This design was run with modified .lib files in place of the original ASAP7 PDK's. Gate delays, capacitances and power were changed (see the excerpt below), so these are not the results of the original ASAP7. The PDK's .lef, .gds and wire RC files are unchanged.

## config.mk

```make
export PLATFORM = asap7
export DESIGN_NAME = seven_segment_counter_mux_flat
export DESIGN_NICKNAME = d
export VERILOG_FILES = /design/src/rtl/seven_segment_counter_mux_if.sv /design/src/rtl/seven_segment_counter_mux.sv /design/src/flat_wrapper.sv
export SDC_FILE = /design/constraint.sdc
export NUM_CORES = 1
export LEC_CHECK = 0
export ABC_AREA = 1
export ABC_CLOCK_PERIOD_IN_PS = 611
export BC_NLDM_LIB_FILES = /design/modified/asap7sc7p5t_AO_RVT_FF_nldm_211120.lib /design/modified/asap7sc7p5t_INVBUF_RVT_FF_nldm_220122.lib /design/modified/asap7sc7p5t_OA_RVT_FF_nldm_211120.lib /design/modified/asap7sc7p5t_SIMPLE_RVT_FF_nldm_211120.lib /design/modified/asap7sc7p5t_SEQ_RVT_FF_nldm_220123.lib
export CORE_UTILIZATION = 45
export CORNER = BC
export DETAILED_ROUTE_END_ITERATION = 12
export DONT_BUFFER_PORTS = 1
export PLACE_DENSITY = 0.61
export SLEW_MARGIN = 40
export SYNTH_ARGS = -nofsm -noshare
export SYNTH_HDL_FRONTEND = slang
export SYNTH_SLANG_ARGS = --single-unit
```

## constraint.sdc

```tcl
# times in ps, capacitances in fF
create_clock -name clk -period 611 [get_ports clk]
set_clock_uncertainty 5 [all_clocks]
set_input_delay 30.55 -clock clk [delete_from_list [all_inputs] [get_ports clk]]
set_output_delay 30.55 -clock clk [all_outputs]
set_load 5 [all_outputs]
```

## src/rtl/seven_segment_counter_mux_if.sv

```systemverilog
// Control and display signal bundle for seven_segment_counter_mux.
// The master side drives the count controls; the slave side is the counter/display block.
interface seven_segment_counter_mux_if #(
    parameter int DIGITS = 2
);
    logic              en;
    logic              up;
    logic              clear;
    logic [6:0]        segments;
    logic [DIGITS-1:0] digit_sel;
    logic              tick;
    logic              rollover;

    modport master (
        output en, up, clear,
        input  segments, digit_sel, tick, rollover
    );

    modport slave (
        input  en, up, clear,
        output segments, digit_sel, tick, rollover
    );
endinterface

```

## src/rtl/seven_segment_counter_mux.sv

```systemverilog
// Multi-digit up/down tick counter with time-multiplexed seven-segment drive.
// Define SEVEN_SEG_HEX_EN for hexadecimal digits (0..F); default is BCD (0..9).
module seven_segment_counter_mux #(
    parameter int MAX_COUNT = 10_000_000,
    parameter int DIGITS    = 2,
    parameter int MUX_COUNT = 1000
) (
    input logic                        clk,
    input logic                        rst,
    seven_segment_counter_mux_if.slave bus
);
    localparam int PRE_W = $clog2(MAX_COUNT);
    localparam int SCN_W = (MUX_COUNT > 1) ? $clog2(MUX_COUNT) : 1;
    localparam int IDX_W = (DIGITS > 1) ? $clog2(DIGITS) : 1;
    localparam int VAL_W = 4 * DIGITS;

    localparam logic [PRE_W-1:0] PRE_LAST = PRE_W'(MAX_COUNT - 1);
    localparam logic [PRE_W-1:0] PRE_ONE  = PRE_W'(1);
    localparam logic [SCN_W-1:0] SCN_LAST = SCN_W'(MUX_COUNT - 1);
    localparam logic [SCN_W-1:0] SCN_ONE  = SCN_W'(1);
    localparam logic [IDX_W-1:0] IDX_LAST = IDX_W'(DIGITS - 1);
    localparam logic [IDX_W-1:0] IDX_ONE  = IDX_W'(1);
`ifdef SEVEN_SEG_HEX_EN
    localparam logic [3:0] NIB_LAST = 4'hF;
`else
    localparam logic [3:0] NIB_LAST = 4'h9;
`endif

    // Glyphs outside the configured base decode to blank.
    function automatic logic [6:0] seg_decode(input logic [3:0] nib);
        logic [6:0] seg;
        case (nib)
            4'h0:    seg = 7'h3F;
            4'h1:    seg = 7'h06;
            4'h2:    seg = 7'h5B;
            4'h3:    seg = 7'h4F;
            4'h4:    seg = 7'h66;
            4'h5:    seg = 7'h6D;
            4'h6:    seg = 7'h7D;
            4'h7:    seg = 7'h07;
            4'h8:    seg = 7'h7F;
            4'h9:    seg = 7'h6F;
`ifdef SEVEN_SEG_HEX_EN
            4'hA:    seg = 7'h77;
            4'hB:    seg = 7'h7C;
            4'hC:    seg = 7'h39;
            4'hD:    seg = 7'h5E;
            4'hE:    seg = 7'h79;
            4'hF:    seg = 7'h71;
`endif
            default: seg = 7'h00;
        endcase
        return seg;
    endfunction

    logic [PRE_W-1:0]  pre_r;
    logic [VAL_W-1:0]  value_r;
    logic [SCN_W-1:0]  scn_r;
    logic [IDX_W-1:0]  idx_r;
    logic [6:0]        segments_r;
    logic [DIGITS-1:0] digit_sel_r;
    logic              tick_r;
    logic              rollover_r;

    logic [VAL_W-1:0]  value_next_s;
    logic              carry_s;
    logic              pre_wrap_s;
    logic              scn_wrap_s;
    logic [IDX_W-1:0]  idx_next_s;
    logic [3:0]        sel_nib_s;
    logic [DIGITS-1:0] onehot_s;

    // Ripple increment/decrement of the nibble vector; carry_s left set means every digit wrapped.
    always_comb begin
        value_next_s = value_r;
        carry_s      = 1'b1;
        for (int i = 0; i < DIGITS; i++) begin
            if (carry_s) begin
                if (bus.up) begin
                    if (value_r[i*4 +: 4] == NIB_LAST) begin
                        value_next_s[i*4 +: 4] = 4'h0;
                    end else begin
                        value_next_s[i*4 +: 4] = value_r[i*4 +: 4] + 4'h1;
                        carry_s                = 1'b0;
                    end
                end else begin
                    if (value_r[i*4 +: 4] == 4'h0) begin
                        value_next_s[i*4 +: 4] = NIB_LAST;
                    end else begin
                        value_next_s[i*4 +: 4] = value_r[i*4 +: 4] - 4'h1;
                        carry_s                = 1'b0;
                    end
                end
            end else begin
                value_next_s[i*4 +: 4] = value_r[i*4 +: 4];
            end
        end
    end

    // Scan sequencing: next digit index plus its nibble and one-hot select.
    always_comb begin
        pre_wrap_s = (pre_r == PRE_LAST);
        scn_wrap_s = (scn_r == SCN_LAST);
        if (!scn_wrap_s) begin
            idx_next_s = idx_r;
        end else if (idx_r == IDX_LAST) begin
            idx_next_s = {IDX_W{1'b0}};
        end else begin
            idx_next_s = idx_r + IDX_ONE;
        end
        sel_nib_s = 4'h0;
        onehot_s  = {DIGITS{1'b0}};
        for (int i = 0; i < DIGITS; i++) begin
            sel_nib_s   = (IDX_W'(i) == idx_next_s) ? value_r[i*4 +: 4] : sel_nib_s;
            onehot_s[i] = (IDX_W'(i) == idx_next_s);
        end
    end

    // Prescaler, count value and tick/rollover pulses; clear outranks a coincident tick.
    always_ff @(posedge clk) begin
        if (rst) begin
            pre_r      <= {PRE_W{1'b0}};
            value_r    <= {VAL_W{1'b0}};
            tick_r     <= 1'b0;
            rollover_r <= 1'b0;
        end else if (bus.clear) begin
            pre_r      <= {PRE_W{1'b0}};
            value_r    <= {VAL_W{1'b0}};
            tick_r     <= 1'b0;
            rollover_r <= 1'b0;
        end else if (bus.en && pre_wrap_s) begin
            pre_r      <= {PRE_W{1'b0}};
            value_r    <= value_next_s;
            tick_r     <= 1'b1;
            rollover_r <= carry_s;
        end else if (bus.en) begin
            pre_r      <= pre_r + PRE_ONE;
            tick_r     <= 1'b0;
            rollover_r <= 1'b0;
        end else begin
            tick_r     <= 1'b0;
            rollover_r <= 1'b0;
        end
    end

    // Free-running scan; select and glyph load on the same edge so they never skew.
    always_ff @(posedge clk) begin
        if (rst) begin
            scn_r       <= {SCN_W{1'b0}};
            idx_r       <= {IDX_W{1'b0}};
            digit_sel_r <= DIGITS'(1);
            segments_r  <= 7'h3F;
        end else begin
            scn_r       <= scn_wrap_s ? {SCN_W{1'b0}} : (scn_r + SCN_ONE);
            idx_r       <= idx_next_s;
            digit_sel_r <= onehot_s;
            segments_r  <= seg_decode(sel_nib_s);
        end
    end

    assign bus.segments  = segments_r;
    assign bus.digit_sel = digit_sel_r;
    assign bus.tick      = tick_r;
    assign bus.rollover  = rollover_r;
endmodule

```

## src/flat_wrapper.sv

```systemverilog
// flat-port wrapper written by rule: the top's interface ports become plain ports
module seven_segment_counter_mux_flat 
#(
    parameter int MAX_COUNT = 10_000_000,
    parameter int DIGITS    = 2,
    parameter int MUX_COUNT = 1000
)
  (clk, rst, bus_en, bus_up, bus_clear, bus_segments, bus_digit_sel, bus_tick, bus_rollover);
  seven_segment_counter_mux_if #(.DIGITS(DIGITS)) bus_i ();
  input logic clk;
  input logic rst;
  input wire logic [$bits(bus_i.en)-1:0] bus_en;
  input wire logic [$bits(bus_i.up)-1:0] bus_up;
  input wire logic [$bits(bus_i.clear)-1:0] bus_clear;
  output wire logic [$bits(bus_i.segments)-1:0] bus_segments;
  output wire logic [$bits(bus_i.digit_sel)-1:0] bus_digit_sel;
  output wire logic [$bits(bus_i.tick)-1:0] bus_tick;
  output wire logic [$bits(bus_i.rollover)-1:0] bus_rollover;
  assign bus_i.en = bus_en;
  assign bus_i.up = bus_up;
  assign bus_i.clear = bus_clear;
  assign bus_segments = bus_i.segments;
  assign bus_digit_sel = bus_i.digit_sel;
  assign bus_tick = bus_i.tick;
  assign bus_rollover = bus_i.rollover;
  seven_segment_counter_mux #(.MAX_COUNT(MAX_COUNT), .DIGITS(DIGITS), .MUX_COUNT(MUX_COUNT)) u_core (.clk(clk), .rst(rst), .bus(bus_i));
endmodule
```

## asap7_excerpts/config.mk

```make
# Some lines of asap7/config.mk
# A value set with ?= is a default, which the design's own settings replace.
export DONT_USE_CELLS          = *x1p*_ASAP7* *xp*_ASAP7*
export DONT_USE_CELLS          += SDF* ICG*
export IO_PLACER_H             ?= M4
export IO_PLACER_V             ?= M5
export PLACE_DENSITY ?= 0.60
export MIN_ROUTING_LAYER       ?= M2
export MIN_CLK_ROUTING_LAYER   ?= M4
export MAX_ROUTING_LAYER       ?= M7
```

## asap7_excerpts/tech.lef

```lef
# Some lines of asap7/lef/asap7_tech_1x_201209.lef
LAYER M1
  TYPE ROUTING ;
  DIRECTION VERTICAL ;
  PITCH 0.036 ;
  WIDTH 0.018 ;
END M1
LAYER M2
  TYPE ROUTING ;
  DIRECTION HORIZONTAL ;
  WIDTH 0.018 ;
  PITCH 0.045 0.036 ;
END M2
LAYER M3
  TYPE ROUTING ;
  DIRECTION VERTICAL ;
  PITCH 0.036 ;
  WIDTH 0.018 ;
END M3
LAYER M4
  TYPE ROUTING ;
  DIRECTION HORIZONTAL ;
  PITCH 0.048 ;
  WIDTH 0.024 ;
END M4
LAYER M5
  TYPE ROUTING ;
  DIRECTION VERTICAL ;
  PITCH 0.048 ;
  WIDTH 0.024 ;
END M5
LAYER M6
  TYPE ROUTING ;
  DIRECTION HORIZONTAL ;
  PITCH 0.064 ;
  WIDTH 0.032 ;
END M6
LAYER M7
  TYPE ROUTING ;
  DIRECTION VERTICAL ;
  PITCH 0.064 ;
  WIDTH 0.032 ;
  TYPE ROUTING ;
  DIRECTION VERTICAL ;
END M7
# Some lines of asap7/lef/asap7sc7p5t_28_R_1x_220121a.lef
SITE asap7sc7p5t
  CLASS CORE ;
  SIZE 0.054 BY 0.270 ;
END asap7sc7p5t
```

## asap7_excerpts/setRC.tcl

```tcl
# Some lines of asap7/setRC.tcl
# kohm/um and fF/um, for estimates until the routed wires are extracted.
set_layer_rc -layer M2 -resistance 4.62311E-02 -capacitance 1.84542E-01
set_layer_rc -layer M3 -resistance 3.63251E-02 -capacitance 1.53955E-01
set_layer_rc -layer M4 -resistance 2.03083E-02 -capacitance 1.89434E-01
set_layer_rc -layer M5 -resistance 1.93005E-02 -capacitance 1.71593E-01
set_layer_rc -layer M6 -resistance 1.18619E-02 -capacitance 1.76146E-01
set_layer_rc -layer M7 -resistance 1.25311E-02 -capacitance 1.47030E-01
set_wire_rc -signal -resistance 3.23151E-02 -capacitance 1.73323E-01
set_wire_rc -clock -resistance 5.13971E-02 -capacitance 1.44549E-01
```

## asap7_excerpts/modified/cells.lib

```liberty
/* Modified .lib (not the original ASAP7 values) */
/* An excerpt, not the whole library; the values are the modified ones that the flow read. Cells:
   for some kinds of gate, the type with the most total area after synthesis (run 1). Some cells of
   the worst setup path after synthesis (run 1) are included. Delay tables are given for some arcs
   of that path, cut to the rows and columns near its slews and loads. Of an arc's conditions, only
   those that set its delay on the path are kept. The other tables are samples, cut to their first
   index points. Units and nominal conditions, the same in each file, are given once. Everything
   else is left out. */
/* /design/modified/asap7sc7p5t_AO_RVT_FF_nldm_211120.lib (modified) */
library (asap7sc7p5t_AO_RVT_FF_nldm_211120) {
  delay_model : table_lookup;
  capacitive_load_unit (1,ff);
  leakage_power_unit : "1pW";
  time_unit : "1ps";
  voltage_unit : "1V";
  nom_voltage : 0.77;
  lu_table_template (delay_template_7x7_x1) {
    variable_1 : input_net_transition;
    variable_2 : total_output_net_capacitance;
  }
  cell (AO21x1_ASAP7_75t_R) {
    area : 0.08748;
    leakage_power () {
      value : 110.72;
    }
    pin (Y) {
      direction : output;
      function : "(A1 * A2) + (B)";
    }
    pin (A1) {
      direction : input;
      capacitance : 0.74401;
    }
    pin (A2) {
      direction : input;
      capacitance : 0.761008;
    }
    pin (B) {
      direction : input;
      capacitance : 0.761356;
    }
  }
  cell (AOI21x1_ASAP7_75t_R) {
    area : 0.11664;
    pin (Y) {
      direction : output;
      function : "(!A1 * !B) + (!A2 * !B)";
      timing () {
        related_pin : "B";
        timing_sense : negative_unate;
        timing_type : combinational;
        when : "(A1 * !A2)";
        cell_rise (delay_template_7x7_x1) {
          index_1 ("10, 20, 40");
          index_2 ("5.76, 11.52");
          values ( \
            "21.1922, 35.2282", \
            "24.2796, 38.2312", \
            "30.4021, 44.4828" \
          );
        }
      }
    }
    pin (A1) {
      direction : input;
      capacitance : 1.48775;
    }
    pin (A2) {
      direction : input;
      capacitance : 1.30772;
    }
    pin (B) {
      direction : input;
      capacitance : 1.48994;
    }
  }
}
/* /design/modified/asap7sc7p5t_INVBUF_RVT_FF_nldm_220122.lib (modified) */
library (asap7sc7p5t_INVBUF_RVT_FF_nldm_211120) {
  lu_table_template (delay_template_7x7_x1) {
    variable_1 : input_net_transition;
    variable_2 : total_output_net_capacitance;
  }
  cell (BUFx2_ASAP7_75t_R) {
    area : 0.0729;
    leakage_power () {
      value : 139.166;
    }
    pin (Y) {
      direction : output;
      function : "A";
      timing () {
        related_pin : "A";
        timing_sense : positive_unate;
        timing_type : combinational;
        cell_rise (delay_template_7x7_x1) {
          index_1 ("5, 10");
          index_2 ("1.44, 2.88, 5.76");
          values ( \
            "15.6563, 18.4779, 23.4812", \
            "17.5375, 20.3519, 25.3583" \
          );
        }
      }
    }
    pin (A) {
      direction : input;
      capacitance : 0.715532;
    }
  }
  cell (INVx1_ASAP7_75t_R) {
    area : 0.04374;
    leakage_power () {
      value : 53.4906;
    }
    pin (Y) {
      direction : output;
      function : "!A";
      timing () {
        related_pin : "A";
        timing_sense : negative_unate;
        timing_type : combinational;
        cell_rise (delay_template_7x7_x1) {
          index_1 ("5, 10, 20");
          index_2 ("0.72, 1.44");
          values ( \
            "7.25876, 10.0188", \
            "9.32443, 12.3691", \
            "12.2477, 16.292" \
          );
        }
      }
    }
    pin (A) {
      direction : input;
      capacitance : 0.779436;
    }
  }
}
/* /design/modified/asap7sc7p5t_OA_RVT_FF_nldm_211120.lib (modified) */
library (asap7sc7p5t_OA_RVT_FF_nldm_211120) {
  lu_table_template (delay_template_7x7_x1) {
    variable_1 : input_net_transition;
    variable_2 : total_output_net_capacitance;
  }
  cell (OA21x2_ASAP7_75t_R) {
    area : 0.10206;
    leakage_power () {
      value : 172.854;
    }
    pin (Y) {
      direction : output;
      function : "(A1 * B) + (A2 * B)";
    }
    pin (A1) {
      direction : input;
      capacitance : 0.766763;
    }
    pin (A2) {
      direction : input;
      capacitance : 0.804128;
    }
    pin (B) {
      direction : input;
      capacitance : 0.789038;
    }
  }
  cell (OAI21x1_ASAP7_75t_R) {
    area : 0.11664;
    pin (Y) {
      direction : output;
      function : "(!A1 * !A2) + (!B)";
      timing () {
        related_pin : "B";
        timing_sense : negative_unate;
        timing_type : combinational;
        when : "(!A1 * A2)";
        cell_rise (delay_template_7x7_x1) {
          index_1 ("40, 80");
          index_2 ("0.72, 1.44, 2.88");
          values ( \
            "8.19175, 10.1985, 13.4002", \
            "10.9625, 13.5983, 17.8639" \
          );
        }
      }
    }
    pin (A1) {
      direction : input;
      capacitance : 1.53662;
    }
    pin (A2) {
      direction : input;
      capacitance : 1.33786;
    }
    pin (B) {
      direction : input;
      capacitance : 1.70982;
    }
  }
}
/* /design/modified/asap7sc7p5t_SIMPLE_RVT_FF_nldm_211120.lib (modified) */
library (asap7sc7p5t_SIMPLE_RVT_FF_nldm_250407) {
  lu_table_template (delay_template_7x7) {
    variable_1 : input_net_transition;
    variable_2 : total_output_net_capacitance;
  }
  power_lut_template (power_template_7x7) {
    variable_1 : input_transition_time;
    variable_2 : total_output_net_capacitance;
  }
  cell (AND3x1_ASAP7_75t_R) {
    area : 0.08748;
    cell_leakage_power : 171.523;
    leakage_power () {
      value : 171.523;
    }
    pin (Y) {
      direction : output;
      function : "(A * B * C)";
      timing () {
        related_pin : "A";
        timing_sense : positive_unate;
        timing_type : combinational;
        cell_rise (delay_template_7x7) {
          index_1 ("5, 10");
          index_2 ("0.72, 1.44, 2.88");
          values ( \
            "15.2327, 17.7084, 21.9358", \
            "16.4471, 18.909, 23.1298" \
          );
        }
      }
      internal_power () {
        related_pin : "C";
        rise_power (power_template_7x7) {
          index_1 ("5, 10, 20");
          index_2 ("0.72, 1.44");
          values ( \
            "0.34764, 0.357081", \
            "0.337389, 0.346728", \
            "0.327878, 0.333988" \
          );
        }
      }
    }
    pin (A) {
      direction : input;
      capacitance : 0.633722;
    }
    pin (B) {
      direction : input;
      capacitance : 0.594074;
    }
    pin (C) {
      direction : input;
      capacitance : 0.626054;
    }
  }
  cell (NAND2x1_ASAP7_75t_R) {
    area : 0.08748;
    cell_leakage_power : 97.1203;
    leakage_power () {
      value : 97.1203;
    }
    pin (Y) {
      direction : output;
      function : "(!A) + (!B)";
    }
    pin (A) {
      direction : input;
      capacitance : 1.60768;
    }
    pin (B) {
      direction : input;
      capacitance : 1.61002;
    }
  }
  cell (NAND2x2_ASAP7_75t_R) {
    area : 0.1458;
    pin (Y) {
      direction : output;
      function : "(!A) + (!B)";
      timing () {
        related_pin : "B";
        timing_sense : negative_unate;
        timing_type : combinational;
        cell_rise (delay_template_7x7) {
          index_1 ("10, 20, 40");
          index_2 ("1.44, 2.88");
          values ( \
            "9.58679, 12.1507", \
            "12.3061, 15.6874", \
            "16.2995, 20.6946" \
          );
        }
      }
    }
    pin (A) {
      direction : input;
      capacitance : 3.12764;
    }
    pin (B) {
      direction : input;
      capacitance : 3.31042;
    }
  }
  cell (NOR2x1_ASAP7_75t_R) {
    area : 0.08748;
    cell_leakage_power : 62.3871;
    leakage_power () {
      value : 62.3871;
    }
    pin (Y) {
      direction : output;
      function : "(!A * !B)";
      timing () {
        related_pin : "A";
        timing_sense : negative_unate;
        timing_type : combinational;
        cell_fall (delay_template_7x7) {
          index_1 ("20, 40");
          index_2 ("0.72, 1.44, 2.88, 5.76");
          values ( \
            "9.04554, 10.9644, 14.1825, 19.9143", \
            "11.6437, 14.1689, 18.3511, 25.1727" \
          );
        }
      }
      internal_power () {
        related_pin : "B";
        rise_power (power_template_7x7) {
          index_1 ("5, 10, 20");
          index_2 ("0.72, 1.44");
          values ( \
            "0.833371, 0.85263", \
            "0.811958, 0.82793", \
            "0.808175, 0.816278" \
          );
        }
      }
    }
    pin (A) {
      direction : input;
      capacitance : 1.18749;
    }
    pin (B) {
      direction : input;
      capacitance : 1.20357;
    }
  }
  cell (NOR2x2_ASAP7_75t_R) {
    area : 0.1458;
    pin (Y) {
      direction : output;
      function : "(!A * !B)";
      timing () {
        related_pin : "B";
        timing_sense : negative_unate;
        timing_type : combinational;
        cell_fall (delay_template_7x7) {
          index_1 ("20, 40, 80");
          index_2 ("1.44, 2.88");
          values ( \
            "7.50539, 9.70452", \
            "9.4474, 12.3061", \
            "12.0308, 15.7861" \
          );
        }
      }
    }
    pin (A) {
      direction : input;
      capacitance : 2.29806;
    }
    pin (B) {
      direction : input;
      capacitance : 2.42697;
    }
  }
  cell (OR4x1_ASAP7_75t_R) {
    area : 0.10206;
    cell_leakage_power : 139.995;
    leakage_power () {
      value : 139.995;
    }
    pin (Y) {
      direction : output;
      function : "(A) + (B) + (C) + (D)";
      timing () {
        related_pin : "A";
        timing_sense : positive_unate;
        timing_type : combinational;
        cell_rise (delay_template_7x7) {
          index_1 ("5, 10");
          index_2 ("0.72, 1.44");
          values ( \
            "12.0829, 14.5777", \
            "13.8094, 16.3072" \
          );
        }
      }
    }
    pin (A) {
      direction : input;
      capacitance : 0.781747;
    }
    pin (B) {
      direction : input;
      capacitance : 0.730238;
    }
    pin (C) {
      direction : input;
      capacitance : 0.728677;
    }
    pin (D) {
      direction : input;
      capacitance : 0.750227;
    }
  }
  cell (XOR2x2_ASAP7_75t_R) {
    area : 0.16038;
    cell_leakage_power : 410.072;
    leakage_power () {
      value : 410.072;
    }
    pin (Y) {
      direction : output;
      function : "(A * !B) + (!A * B)";
      timing () {
        related_pin : "A";
        timing_sense : non_unate;
        timing_type : combinational;
        cell_rise (delay_template_7x7) {
          index_1 ("10, 20");
          index_2 ("5.76, 11.52, 23.04");
          values ( \
            "25.6508, 32.0907, 44.3951", \
            "27.7291, 34.1707, 46.4805" \
          );
        }
      }
    }
    pin (A) {
      direction : input;
      capacitance : 1.03566;
    }
    pin (B) {
      direction : input;
      capacitance : 1.12501;
    }
  }
}
/* /design/modified/asap7sc7p5t_SEQ_RVT_FF_nldm_220123.lib (modified) */
library (asap7sc7p5t_SEQ_RVT_FF_nldm_220123) {
  lu_table_template (delay_template_7x7) {
    variable_1 : input_net_transition;
    variable_2 : total_output_net_capacitance;
  }
  power_lut_template (passive_power_template_7x1) {
    variable_1 : input_transition_time;
  }
  cell (DFFHQNx1_ASAP7_75t_R) {
    area : 0.2916;
    leakage_power () {
      value : 268.242;
    }
    pin (QN) {
      direction : output;
      function : "IQN";
      timing () {
        related_pin : "CLK";
        timing_sense : non_unate;
        timing_type : rising_edge;
        cell_rise (delay_template_7x7) {
          index_1 ("5, 10, 20");
          index_2 ("2.88, 5.76, 11.52, 23.04");
          values ( \
            "52.3155, 63.5289, 83.1576, 120.557", \
            "54.2088, 65.4474, 85.0923, 122.478", \
            "57.405, 68.6202, 88.2473, 125.645" \
          );
        }
      }
    }
    pin (CLK) {
      direction : input;
      capacitance : 0.610752;
      internal_power () {
        when : "(!D * !QN)";
        fall_power (passive_power_template_7x1) {
          index_1 ("5, 10");
          values ( \
            "0.890524, 0.883336" \
          );
        }
      }
    }
    pin (D) {
      direction : input;
      capacitance : 0.726979;
    }
    ff (IQN,IQNN) {
      clocked_on : "CLK";
      next_state : "!D";
    }
  }
}
```

(results with the modified .lib)
## The excerpt's cells in the synthesized netlist (run 1)

Instances and area:

| cell | count | total area (um2) |
|---|---|---|
| DFFHQNx1 | 53 | 15.455 |
| NOR2x1 | 50 | 4.374 |
| AND3x1 | 46 | 4.024 |
| INVx1 | 65 | 2.843 |
| AO21x1 | 28 | 2.449 |
| OA21x2 | 19 | 1.939 |
| AOI21x1 | 13 | 1.516 |
| OAI21x1 | 9 | 1.050 |
| NAND2x1 | 11 | 0.962 |
| XOR2x2 | 5 | 0.802 |
| BUFx2 | 4 | 0.292 |
| NOR2x2 | 2 | 0.292 |
| NAND2x2 | 1 | 0.146 |
| OR4x1 | 1 | 0.102 |
| types not in the excerpt (17) | 58 | 6.926 |
| all cells | 365 | 43.171 |

## Worst setup path after synthesis (run 1), arc by arc

No wires, ideal clock.

- Kind: register to register
- Clock arrival at the launching flip-flop: 0.0 ps

Arc by arc:

| cell | timing arc | edge in and out | slew at the input (ps) | fanout | load (fF) | arc delay (ps) |
|---|---|---|---|---|---|---|
| DFFHQNx1 | CLK to QN | rise to rise | 0.0 | 4 | 6.48 | 64.0 |
| NOR3x2 | A to Y | rise to fall | 56.6 | 5 | 7.07 | 22.0 |
| NAND2x2 | B to Y | fall to rise | 27.3 | 2 | 2.57 | 16.7 |
| NOR2x1 | A to Y | rise to fall | 26.1 | 2 | 2.24 | 13.9 |
| XOR2x2 | A to Y | fall to rise | 16.1 | 8 | 10.30 | 32.0 |
| NOR2x2 | B to Y | rise to fall | 27.8 | 1 | 1.49 | 8.3 |
| AOI21x1 | B to Y | fall to rise | 11.0 | 7 | 11.45 | 35.4 |
| AOI21x1 | A1 to Y | rise to fall | 69.0 | 4 | 6.84 | 33.5 |
| OAI21x1 | B to Y | fall to rise | 44.8 | 1 | 0.73 | 8.5 |

- Arrival time: 234.4 ps
- Data required time: 589.4 ps
- Path slack: 355.0 ps

(results with the modified .lib)
==> results of run 1 <==
==> cell usage in the layout (no fill, tap or decap) <==
master	Yosys	layout
INVx1	65	65
DFFHQNx1	53	53
NOR2x1	50	50
AND3x1	46	46
AO21x1	28	28
OA21x2	19	19
BUFx2	4	17
AND2x2	15	15
AOI21x1	13	13
NAND2x1	11	11
NOR3x1	10	10
OAI21x1	9	9
AND4x1	7	7
XOR2x2	5	5
INVx2	4	4
AOI211x1	3	3
NAND3x1	3	3
AND5x1	3	3
NOR2x2	2	2
OAI22x1	2	2
INVx4	0	2
AO21x2	1	1
OR2x2	1	1
AOI221x1	1	1
NOR3x2	1	1
NAND2x2	1	1
INVx3	1	1
OA22x2	1	1
AO22x1	1	1
OA211x2	1	1
OR4x1	1	1
==> what timing repair did <==
item                       4_1_cts  5_1_grt
hold endpoints to repair        44        1
setup endpoints to repair        0        0
hold buffers                    10        1
==> area by class of cell <==
type / count / share of cell area
Sequential cell: 53 / 0.335
Multi-Input combinational cell: 235 / 0.521
Clock inverter: 2 / 0.00380
Clock buffer: 6 / 0.00949
Tap cell: 70 / 0.0443
Timing Repair Buffer: 11 / 0.0174
Inverter: 70 / 0.0684
==> flip-flops by register name, indices dropped and copies added, names as in the netlist <==
register,count
u_core.bus.tick,1
u_core.bus.rollover,1
u_core.scn_r,10
u_core.pre_r,24
u_core.value_r,8
u_core.bus.digit_sel,2
u_core.bus.segments,7
==> worst paths after layout <==
kind	startpoint	to	slack (ps)	cells after the start
setup reg to reg	u_core.scn_r[1]	u_core.bus.segments[6]	329	9
hold reg to reg	u_core.pre_r[8]	u_core.pre_r[8]	45	1
hold / removal	rst	u_core.bus.segments[6]	6	4
setup / recovery	u_core.scn_r[1]	u_core.bus.segments[6]	329	9
==> cells by family (layout without fill, tap and decap cells) <==
logic type      Yosys count  in the layout  synth area share
flops                    53             53             0.358
compound gates           79             79             0.196
buf+inv                  77             89            0.0858
simple gates            151            151             0.341
xor+xnor                  5              5            0.0186
==> stage by stage <==
stage | area (µm²) | total power, mW | instances | util | hold slack, ps
finish | 46.1 | 0.248 | 447 | 0.502 | 6.40
global route | 46.1 | 0.253 | 447 | 0.502 | 4.17
CTS | 46.0 | 0.249 | 446 | 0.501 | 1.53
detailed placement | 44.7 | 0.177 | 428 | 0.486 | 19.2
global placement | 44.7 | 0.177 | 428 | 0.486 | 19.2
floorplan | 43.2 | 0.178 | 365 | - | 39.7
==> power by group through the flow <==
stage	registers [mW]	logic, mW	clock network (mW)
after floorplan	0.167	0.0104	0
after global placement	0.167	0.00969	0
after detailed placement	0.167	0.00976	0
after CTS	0.162	0.0124	0.0743
after global routing	0.163	0.0131	0.0775
final	0.162	0.0125	0.0731
==> metal layers <==
layer	global-route usage	up-vias
M7	0	-
M6	0	0
M5	0.0123	0
M4	0.0163	11
M3	0.129	73
M2	0.136	1511
M1	-	1212
==> critical path: stages (launching register included) <==
cell      delay [ps]
DFFHQNx1          76
NOR3x2            24
NAND2x2           17
NOR2x1            15
XOR2x2            32
AOI21x1           32
INVx3             25
OAI21x1           11
AOI21x1            9
BUFx2             18
==> metrics.md, run 1 <==
| Metric | Value |
|---|---|
| FF+latch area | `15.5 µm²` |
| Sw frac | `0.236` |
| Shortest period the worst path allows | `282 ps` |
| GR Util All Layers | `0.0608` |
| Crit Path Category | `register to register` |
| Yosys reg bits | `53` |
| Period utilization | `0.461` |
| Worst Tran Pin Value | `77.8 ps` |
| Crit path DAT | `approximately 330 ps` |
| Count of final setup violators | `0` |
| Crit path launch type | `register` |
| Initial DRC Count | `54` |
| Vias per cell | `around 6.3` |
| Rows | `35` |
| Top cell type's share of synthesized area | `0.358` |
| Max IR drop VDD | `around 1700 µV` |
| DR vias | `about 2800` |
| Worst path required time | `654 ps` |
| Warnings, synthesis | `1` |
| Static leakage | `48.0 nW` |
| Setup ws final | `approximately 330 ps` |
| TritonCTS clock tree | `done` |
| Hold crit path type | `input pin to register` |
| CTS resizes | `0` |
| First-pass GRT wire length | `around 1100 µm` |
| Syn_nets | `370` |
| Routed Antenna Nets | `0` |
| Outcome | `completed` |
| Post-CTS Setup Bufs | `0` |
| Post-synth cell types | `31` |
| PortBufs | `0` |
| Internal | `between 150 and 200 µW` |
| Clock share of power | `0.295` |
| Avg Cell Area, Syn | `roughly 0.12 µm²` |
| Synth Instances | `between 300 and 400` |
| Initial Utilization | `0.470` |
| Die ar. | `roughly 140 µm²` |
| Die Y | `11.8 µm` |
| Combinational power share | `0.051` |
| Fmax | `roughly 3500 MHz` |
| CP endpoint kind | `register` |
| Rel. slew slack | `0.757` |
| Placer Congestion | `about 0.56` |
| Routed wire length | `around 660 µm` |
| Vias in the first global route | `2677` |
| Top sig layer | `M5` |
| Residual DRC | `0` |
| Clk pin slew, worst setup/hold paths | `54 ps` |
| CP Max Fanout | `8` |
| P&R area growth vs syn | `6.72%` |
| Layout cell share with drive strength beyond 1 | `0.188` |
| Mapped cell area | `~43 µm²` |
| Max cap viols | `0` |
| GRT overflow | `0` |
| H-tree levels | `2` |
| Post-synth top cells | `INVx1, DFFHQNx1, NOR2x1, AND3x1, AO21x1` |
| RSZ-0062 raised after global routing | `false` |
| Most common cell in the netlist | `INVx1` |
| Num ports | `16` |
| # clock sinks | `53` |
| Largest net degree at the start of global routing | `17` |
| M3 WL | `~340 µm` |
| Primary FF master, synth | `DFFHQNx1` |
| M4 wire len | `~31 µm` |
| Pwr Density | `around 5400 nW/µm²` |
| Sequential Power Share | `0.654` |
| Synth area leaders | `DFFHQNx1, NOR2x1, AND3x1, INVx1, AO21x1` |
| Fill cell count | `456` |
| Sw Pwr | `slightly below 60 µW` |
| Multi-input gate area | `between 20 and 25 µm²` |
| Final Max Tran Viols | `0` |
| Num CTS Buffers | `5` |
| Leading area contributor after synthesis | `DFFHQNx1` |
| Die Wd | `around 12 µm` |
| Post-synthesis sequential area ratio | `0.358` |
| Clk Latency, worst-skew pair | `~60 ps` |
| Final HPWL DP | `around 510 µm` |
| Pre-CTS WS | `about 340 ps` |
| Drt pass-1 iters | `3` |
| Setup TNS | `0 ps` |
| Core area | `about 92 µm²` |
| Wire per inst | `1.48 µm` |
| Antenna cells | `0` |
| Final Hold Fails | `0` |
| Nets | `approximately 380` |
| Clock buffer depth | `2` |
| Root Driver | `BUFx2` |
| M2 WL | `about 280 µm` |
| Post-synthesis async set-or-reset flop share | `0` |
(Power assumes the default switching activity.)
==> inputs of run 2 (changes only) <==
- ABC_CLOCK_PERIOD_IN_PS: 611 -> 230
- PLACE_DENSITY: 0.61 -> 0.63
- clock period: 611 -> 230 ps (I/O delays scaled with it)
(results with the modified .lib)
==> metrics.md, run 2 (synthesis gave the netlist of run 1 again) <==
| Metric | Value |
|---|---|
| Outcome | `finished, violations left` |
| Failing checks | `negative setup slack` |
| DR vias | `2910 (+3.7%)` |
| GRT overflow | `0 (unchanged)` |
| Setup ws final | `-13.6 ps (-343 ps)` |
| Routed wire length | `675 µm (+2.0%)` |
| Final HPWL DP | `537 µm (+5.1%)` |
| CP Max Fanout | `8 (unchanged)` |
| TritonCTS clock tree | `done` |
| Worst path max stage delay | `56 ps (-20 ps)` |
| Most common cell after layout, fill and taps aside | `INVx1` |
| Worst path required time | `269 ps (-385 ps)` |
| Period utilization | `1.06 (+0.598)` |
| Clk pin slew, worst setup/hold paths | `47 ps (-7 ps)` |
| Final Max Tran Viols | `0 (unchanged)` |
| Critical path cell sequence | `INVx2, NOR3x1, NAND2x1, NOR2x1, XOR2x2, NOR2x1, NOR2x1, NOR2x1, AOI21x1, OAI21x1` |
| Die ar. | `139 µm² (unchanged)` |
| Shortest period the worst path allows | `244 ps (-38.2 ps)` |
| Placed Cells incl. Taps | `469 (+9.6%)` |
| Overall Power | `683 µW (+180%)` |
| Fmax | `4110 MHz (+16%)` |
| Placed cell areas | `48.4 µm² (+8.5%)` |
| Clk Latency, worst-skew pair | `58 ps (-2 ps)` |
| Vias in the first global route | `2976 (+11%)` |
| Most used cell, CP | `NOR2x1` |
| GR Util All Layers | `0.0634 (+0.00266)` |
| Post-Layout Cell Count | `494 (+11%)` |
| Pwr Density | `13500 nW/µm² (+150%)` |
| Die Y | `11.8 µm (unchanged)` |
| Hold_ws | `2.45 ps (-3.95 ps)` |
| Crit Path Category | `register to register` |
| Initial DRC Count | `27 (-50%)` |
| Most frequent cells in the layout | `INVx1, DFFHQNx1, NOR2x1` |
| RSZ-0062 raised after global routing | `true` |
| Num ports | `16 (unchanged)` |
| Post-route cell area | `50.7 µm² (+10%)` |
| FF-to-FF setup slack | `-14 ps (-343 ps)` |
| Worst path slowest cell | `DFFHQNx1` |
| Final Hold Fails | `0 (unchanged)` |
| Final core area utilization | `0.552 (+0.0505)` |
| Reg with most FFs | `u_core.pre_r` |
| Clock buffer depth | `2 (unchanged)` |
| Core area | `91.9 µm² (unchanged)` |
| Placer Congestion | `0.567 (+2.0%)` |
| Max cap viols | `0 (unchanged)` |
| Num CTS Buffers | `5 (unchanged)` |
| CP endpoint kind | `register` |
| Biggest regs | `u_core.pre_r x24, u_core.scn_r x10, u_core.value_r x8` |
| Fill cell count | `485 (+6.4%)` |
| Rel. slew slack | `0.776 (+0.0194)` |
| First-pass GRT wire length | `1200 µm (+6.2%)` |
| Residual DRC | `0 (unchanged)` |
| Count of final setup violators | `6 (+6)` |
| Worst Tran Pin Value | `71.6 ps (-6.21 ps)` |
| Max IR drop VDD | `4660 µV (+180%)` |
| Hold crit path type | `input pin to register` |
| Rows | `35 (unchanged)` |
| Largest register FFs | `24 (unchanged)` |
| Largest net degree at the start of global routing | `17 (unchanged)` |
| Layout cell share with drive strength beyond 1 | `0.304 (+0.116)` |
| Root Driver | `BUFx2` |
| Drt pass-1 iters | `4 (+1)` |
| Setup TNS | `-62.8 ps (-62.8 ps)` |
| Wire per inst | `1.37 µm (-7.7%)` |
| PortBufs | `0 (unchanged)` |
| Pre-CTS WS | `-14.8 ps (-353 ps)` |
| Static leakage | `57.9 nW (+21%)` |
| H-tree levels | `2 (unchanged)` |
| Die Wd | `11.8 µm (unchanged)` |
| # clock sinks | `53 (unchanged)` |
| Crit path DAT | `283 ps (-42 ps)` |
| Nets | `428 (+12%)` |
| Routed Antenna Nets | `0 (unchanged)` |
| P&R area growth vs syn | `17.5%` |
| Antenna cells | `0 (unchanged)` |
| Crit path launch type | `register` |
| Vias per cell | `5.89 (-6.2%)` |
| Initial Utilization | `0.470 (unchanged)` |
run 2: changes by cell type in the layout (fill, tap and decap cells not counted), sizes merged:
| cell | before | now |
|---|---|---|
| BUF | 17 | 64 |
run 2: what timing repair did:
item,CTS,global route
hold endpoints to repair,53,0
setup buffers,0,2
endpoints found under the setup margin,11,15
pin swaps,4,12
resized for setup,4,6
hold buffers,15,0
run 2: critical path, delay by kind of cell, from the launching register on:
family	cells	cell delay, ps
XOR/XNOR	1	28
AND/OR/NAND/NOR	6	90
buffers and inverters	1	15
flip-flops	1	56
AO/OA/AOI/OAI	2	34
run 2: routing by layer:
layer	GRT usage	part of all wire	routed length, µm	up-vias
M6	0	0	0	0
M3	0.143	0.53	357	71
M1	-	-	-	1306
M2	0.136	0.41	276	1524
M5	0.0108	0.013	9	0
M7	0	0	0	-
M4	0.0151	0.046	31	9
run 2: path summary, 6_finish.rpt:
path	startpoint	end	cells past startpoint
worst min register to register	u_core.pre_r[8]	u_core.pre_r[8]	1
worst max register to register	u_core.scn_r[4]	u_core.bus.segments[0]	10
worst max-delay path	u_core.scn_r[4]	u_core.bus.segments[0]	10
worst min-delay path	bus_clear	u_core.value_r[5]	5
run 2: power by group:
part           leakage [nW]  internal [mW]  total (mW)  switching (mW)
registers              15.2          0.427       0.430         0.00320
logic                  41.9         0.0213      0.0422          0.0209
clock network         0.779         0.0814       0.211           0.129
total                  57.9          0.529       0.683           0.153
run 2: cell type report:
| cell class | count | area [µm²] | share of cell area |
|---|---|---|---|
| Multi-Input combinational cell | 235 | 24.2 | 0.478 |
| Sequential cell | 53 | 15.5 | 0.306 |
| Timing Repair Buffer | 58 | 5.03 | 0.0992 |
| Inverter | 70 | 3.21 | 0.0633 |
| Tap cell | 70 | 2.04 | 0.0403 |
| Clock buffer | 6 | 0.539 | 0.0106 |
| Clock inverter | 2 | 0.160 | 0.00316 |
==> inputs of run 3 (changes only) <==
- ABC_AREA: 1 -> default
(results with the modified .lib)
==> metrics.md, run 3 <==
| Metric | Value |
|---|---|
| Antenna cells | `0 (unchanged)` |
| Clk pin slew, worst setup/hold paths | `48 ps (about the same)` |
| Final Hold Fails | `0 (unchanged)` |
| Synth area leaders | `DFFHQNx1, AND2x2, OR3x1, NAND2x1, XOR2x2` |
| Failing checks | `negative setup slack` |
| Routed Antenna Nets | `0 (unchanged)` |
| Post-synth cell types | `32 (+3.2%)` |
| Crit path launch type | `register` |
| Initial Utilization | `0.459 (-0.0108)` |
| Layout cell share with drive strength beyond 1 | `0.505 (+0.201)` |
| Final Max Tran Viols | `0 (unchanged)` |
| Pre-CTS WS | `-65.1 ps (-50.3 ps)` |
| Post-synth top cells | `DFFHQNx1, AND2x2, INVx1, OR3x1, NAND2x1` |
| Warnings, synthesis | `1 (unchanged)` |
| Most frequent cells in the layout | `BUFx3, DFFHQNx1, INVx1` |
| Fmax | `3400 MHz (-17%)` |
| Hold_ws | `4.10 ps (+1.64 ps)` |
| Pwr Density | `13300 nW/µm² (-1.3%)` |
| # clock sinks | `53 (unchanged)` |
| Post-synthesis sequential area ratio | `0.373 (+0.0146)` |
| Final HPWL DP | `509 µm (-5.1%)` |
| Primary FF master, synth | `DFFHQNx1` |
| Period utilization | `1.28 (+0.219)` |
| Crit path DAT | `333 ps (+50 ps)` |
| Yosys reg bits | `53 (unchanged)` |
| GRT overflow | `0 (unchanged)` |
| FF-to-FF path depth | `9 (-1)` |
| Top cell type's share of synthesized area | `0.373 (+0.0146)` |
| Synth Instances | `329 (-9.9%)` |
| Reg-to-reg critical path endpoint | `u_core.bus.segments[5]` |
| Post-synthesis async set-or-reset flop share | `0 (unchanged)` |
| TritonCTS clock tree | `done` |
| Residual DRC | `0 (unchanged)` |
| Die Wd | `11.6 µm (-1.6%)` |
| Setup TNS | `-1128 ps (-1066 ps)` |
| Root Driver | `BUFx2` |
| Biggest regs | `u_core.pre_r x24, u_core.scn_r x10, u_core.value_r x8` |
| Worst hold endpoint | `u_core.value_r[7]` |
| Syn_nets | `334 (-9.7%)` |
| Setup ws final | `-64.0 ps (-50.4 ps)` |
| PortBufs | `0 (unchanged)` |
| Mapped cell area | `41.5 µm² (-3.9%)` |
| First-pass GRT wire length | `1210 µm (+1.6%)` |
| Routed wire length | `711 µm (+5.3%)` |
| Placer Congestion | `0.535 (-5.6%)` |
| Clock buffer depth | `2 (unchanged)` |
| Avg Cell Area, Syn | `0.126 µm² (+6.6%)` |
| Worst path required time | `269 ps (about the same)` |
| Most common cell after layout, fill and taps aside | `BUFx3` |
| Wire per inst | `1.47 µm (+7.5%)` |
| Reg-to-Reg Start | `u_core.scn_r[6]` |
| Nets | `418 (-2.3%)` |
| Outcome | `finished, violations left` |
| Vias in the first global route | `2861 (-3.9%)` |
| Hold crit path type | `input pin to register` |
| Drt pass-1 iters | `3 (-1)` |
| CP endpoint kind | `register` |
| Crit Path Category | `register to register` |
| RSZ-0062 raised after global routing | `true` |
| Max cap viols | `0 (unchanged)` |
| Hold Path Depth | `5 (unchanged)` |
| Most common cell in the netlist | `DFFHQNx1` |
| CP Max Fanout | `7 (-1)` |
| Vias per cell | `6.17 (+4.8%)` |
| H-tree levels | `2 (unchanged)` |
| Clk Latency, worst-skew pair | `59 ps (about the same)` |
| Largest net degree at the start of global routing | `17 (unchanged)` |
| GR Util All Layers | `0.0659 (+0.00242)` |
| Leading area contributor after synthesis | `DFFHQNx1` |
| Rel. slew slack | `0.721 (-0.0551)` |
| Num CTS Buffers | `5 (unchanged)` |
| DR vias | `2987 (+2.6%)` |
| Core area | `90.3 µm² (-1.7%)` |
| Rows | `35 (unchanged)` |
| Count of final setup violators | `41 (+35)` |
| Num ports | `16 (unchanged)` |
| Largest register FFs | `24 (unchanged)` |
| Die ar. | `135 µm² (-3.3%)` |
| Reg with most FFs | `u_core.pre_r` |
| Worst Hold Launch | `bus_clear` |
| P&R area growth vs syn | `27.3%` |
| Static leakage | `79.1 nW (+37%)` |
| FF-to-FF setup slack | `-64 ps (-50 ps)` |
| Shortest period the worst path allows | `294 ps (+50.4 ps)` |
| Initial DRC Count | `38 (+41%)` |
| Max IR drop VDD | `4170 µV (-11%)` |
| Fill cell count | `474 (-2.3%)` |
| Die Y | `11.6 µm (-1.6%)` |
| Worst Tran Pin Value | `89.2 ps (+17.6 ps)` |
## run 3: worst max-delay path by stage
stage / cells past startpoint / slack, ps / end / startpoint
after global placement: 8 / -62 / u_core.bus.segments[0] / u_core.scn_r[1]
after CTS: 9 / -63 / u_core.bus.segments[5] / u_core.scn_r[2]
after floorplan: 9 / -77 / u_core.bus.segments[0] / u_core.scn_r[0]
after detailed placement: 8 / -65 / u_core.bus.segments[0] / u_core.scn_r[1]
after global routing: 9 / -71 / u_core.bus.segments[5] / u_core.scn_r[7]
final: 9 / -64 / u_core.bus.segments[5] / u_core.scn_r[6]
## run 3: power by group
| part | switching, mW | internal, mW |
|---|---|---|
| clock | 0.127 | 0.101 |
| sequential | 0.00151 | 0.427 |
| combinational | 0.0205 | 0.0252 |
| total | 0.149 | 0.553 |
## run 3: logic make-up (layout without fill, tap and decap cells)
| family | count (synthesis) | after routing | synth area share |
|---|---|---|---|
| and+or+nand+nor | 146 | 149 | 0.322 |
| buffers and inverters | 50 | 132 | 0.0689 |
| DFF | 53 | 53 | 0.373 |
| xor gates and xnor gates | 21 | 21 | 0.0812 |
| AOI/OAI and AO/OA | 59 | 59 | 0.156 |
## run 3: through the flow
| stage | util | cells | power [mW] | area [µm²] |
|---|---|---|---|---|
| after global placement | 0.538 | 450 | 0.474 | 48.6 |
| final | 0.585 | 484 | 0.702 | 52.8 |
| after detailed placement | 0.538 | 450 | 0.474 | 48.6 |
| after CTS | 0.579 | 480 | 0.702 | 52.3 |
| after floorplan | - | 329 | 0.472 | 42.1 |
| after global routing | 0.585 | 484 | 0.715 | 52.8 |
## run 3: what timing repair did
action                                  CTS  global route
pin swaps                                32            27
endpoints found under the setup margin   46            46
setup buffers                             8             6
hold buffers                             12             0
hold endpoints to repair                 40             0
cloned                                    3             0
resized for setup                        27             6
## run 3: critical path, stage by stage, from the launching register on
cell      delay (ps)
DFFHQNx1          57
OR4x2             39
OR5x1             51
BUFx3             32
AO21x2            25
NAND2x2           15
BUFx6f            19
NAND2x2           11
AOI22x1           11
AO21x1            14
## run 3: layout make-up
cell class / count / area [µm²] / share of cell area
Clock buffer: 7 / 0.671 / 0.0127
Clock inverter: 1 / 0.0729 / 0.00138
Inverter: 35 / 1.56 / 0.0295
Multi-Input combinational cell: 229 / 24.8 / 0.470
Sequential cell: 53 / 15.5 / 0.294
Tap cell: 70 / 2.04 / 0.0386
Timing Repair Buffer: 89 / 8.14 / 0.154
## run 3: layer usage
metal | vias to the layer above | global-route usage | wire length, µm
M1 | 1283 | - | -
M2 | 1605 | 0.153 | 303
M3 | 90 | 0.139 | 362
M4 | 9 | 0.0166 | 38
M5 | 0 | 0.0101 | 7
M6 | 0 | 0 | 0
M7 | - | 0 | 0
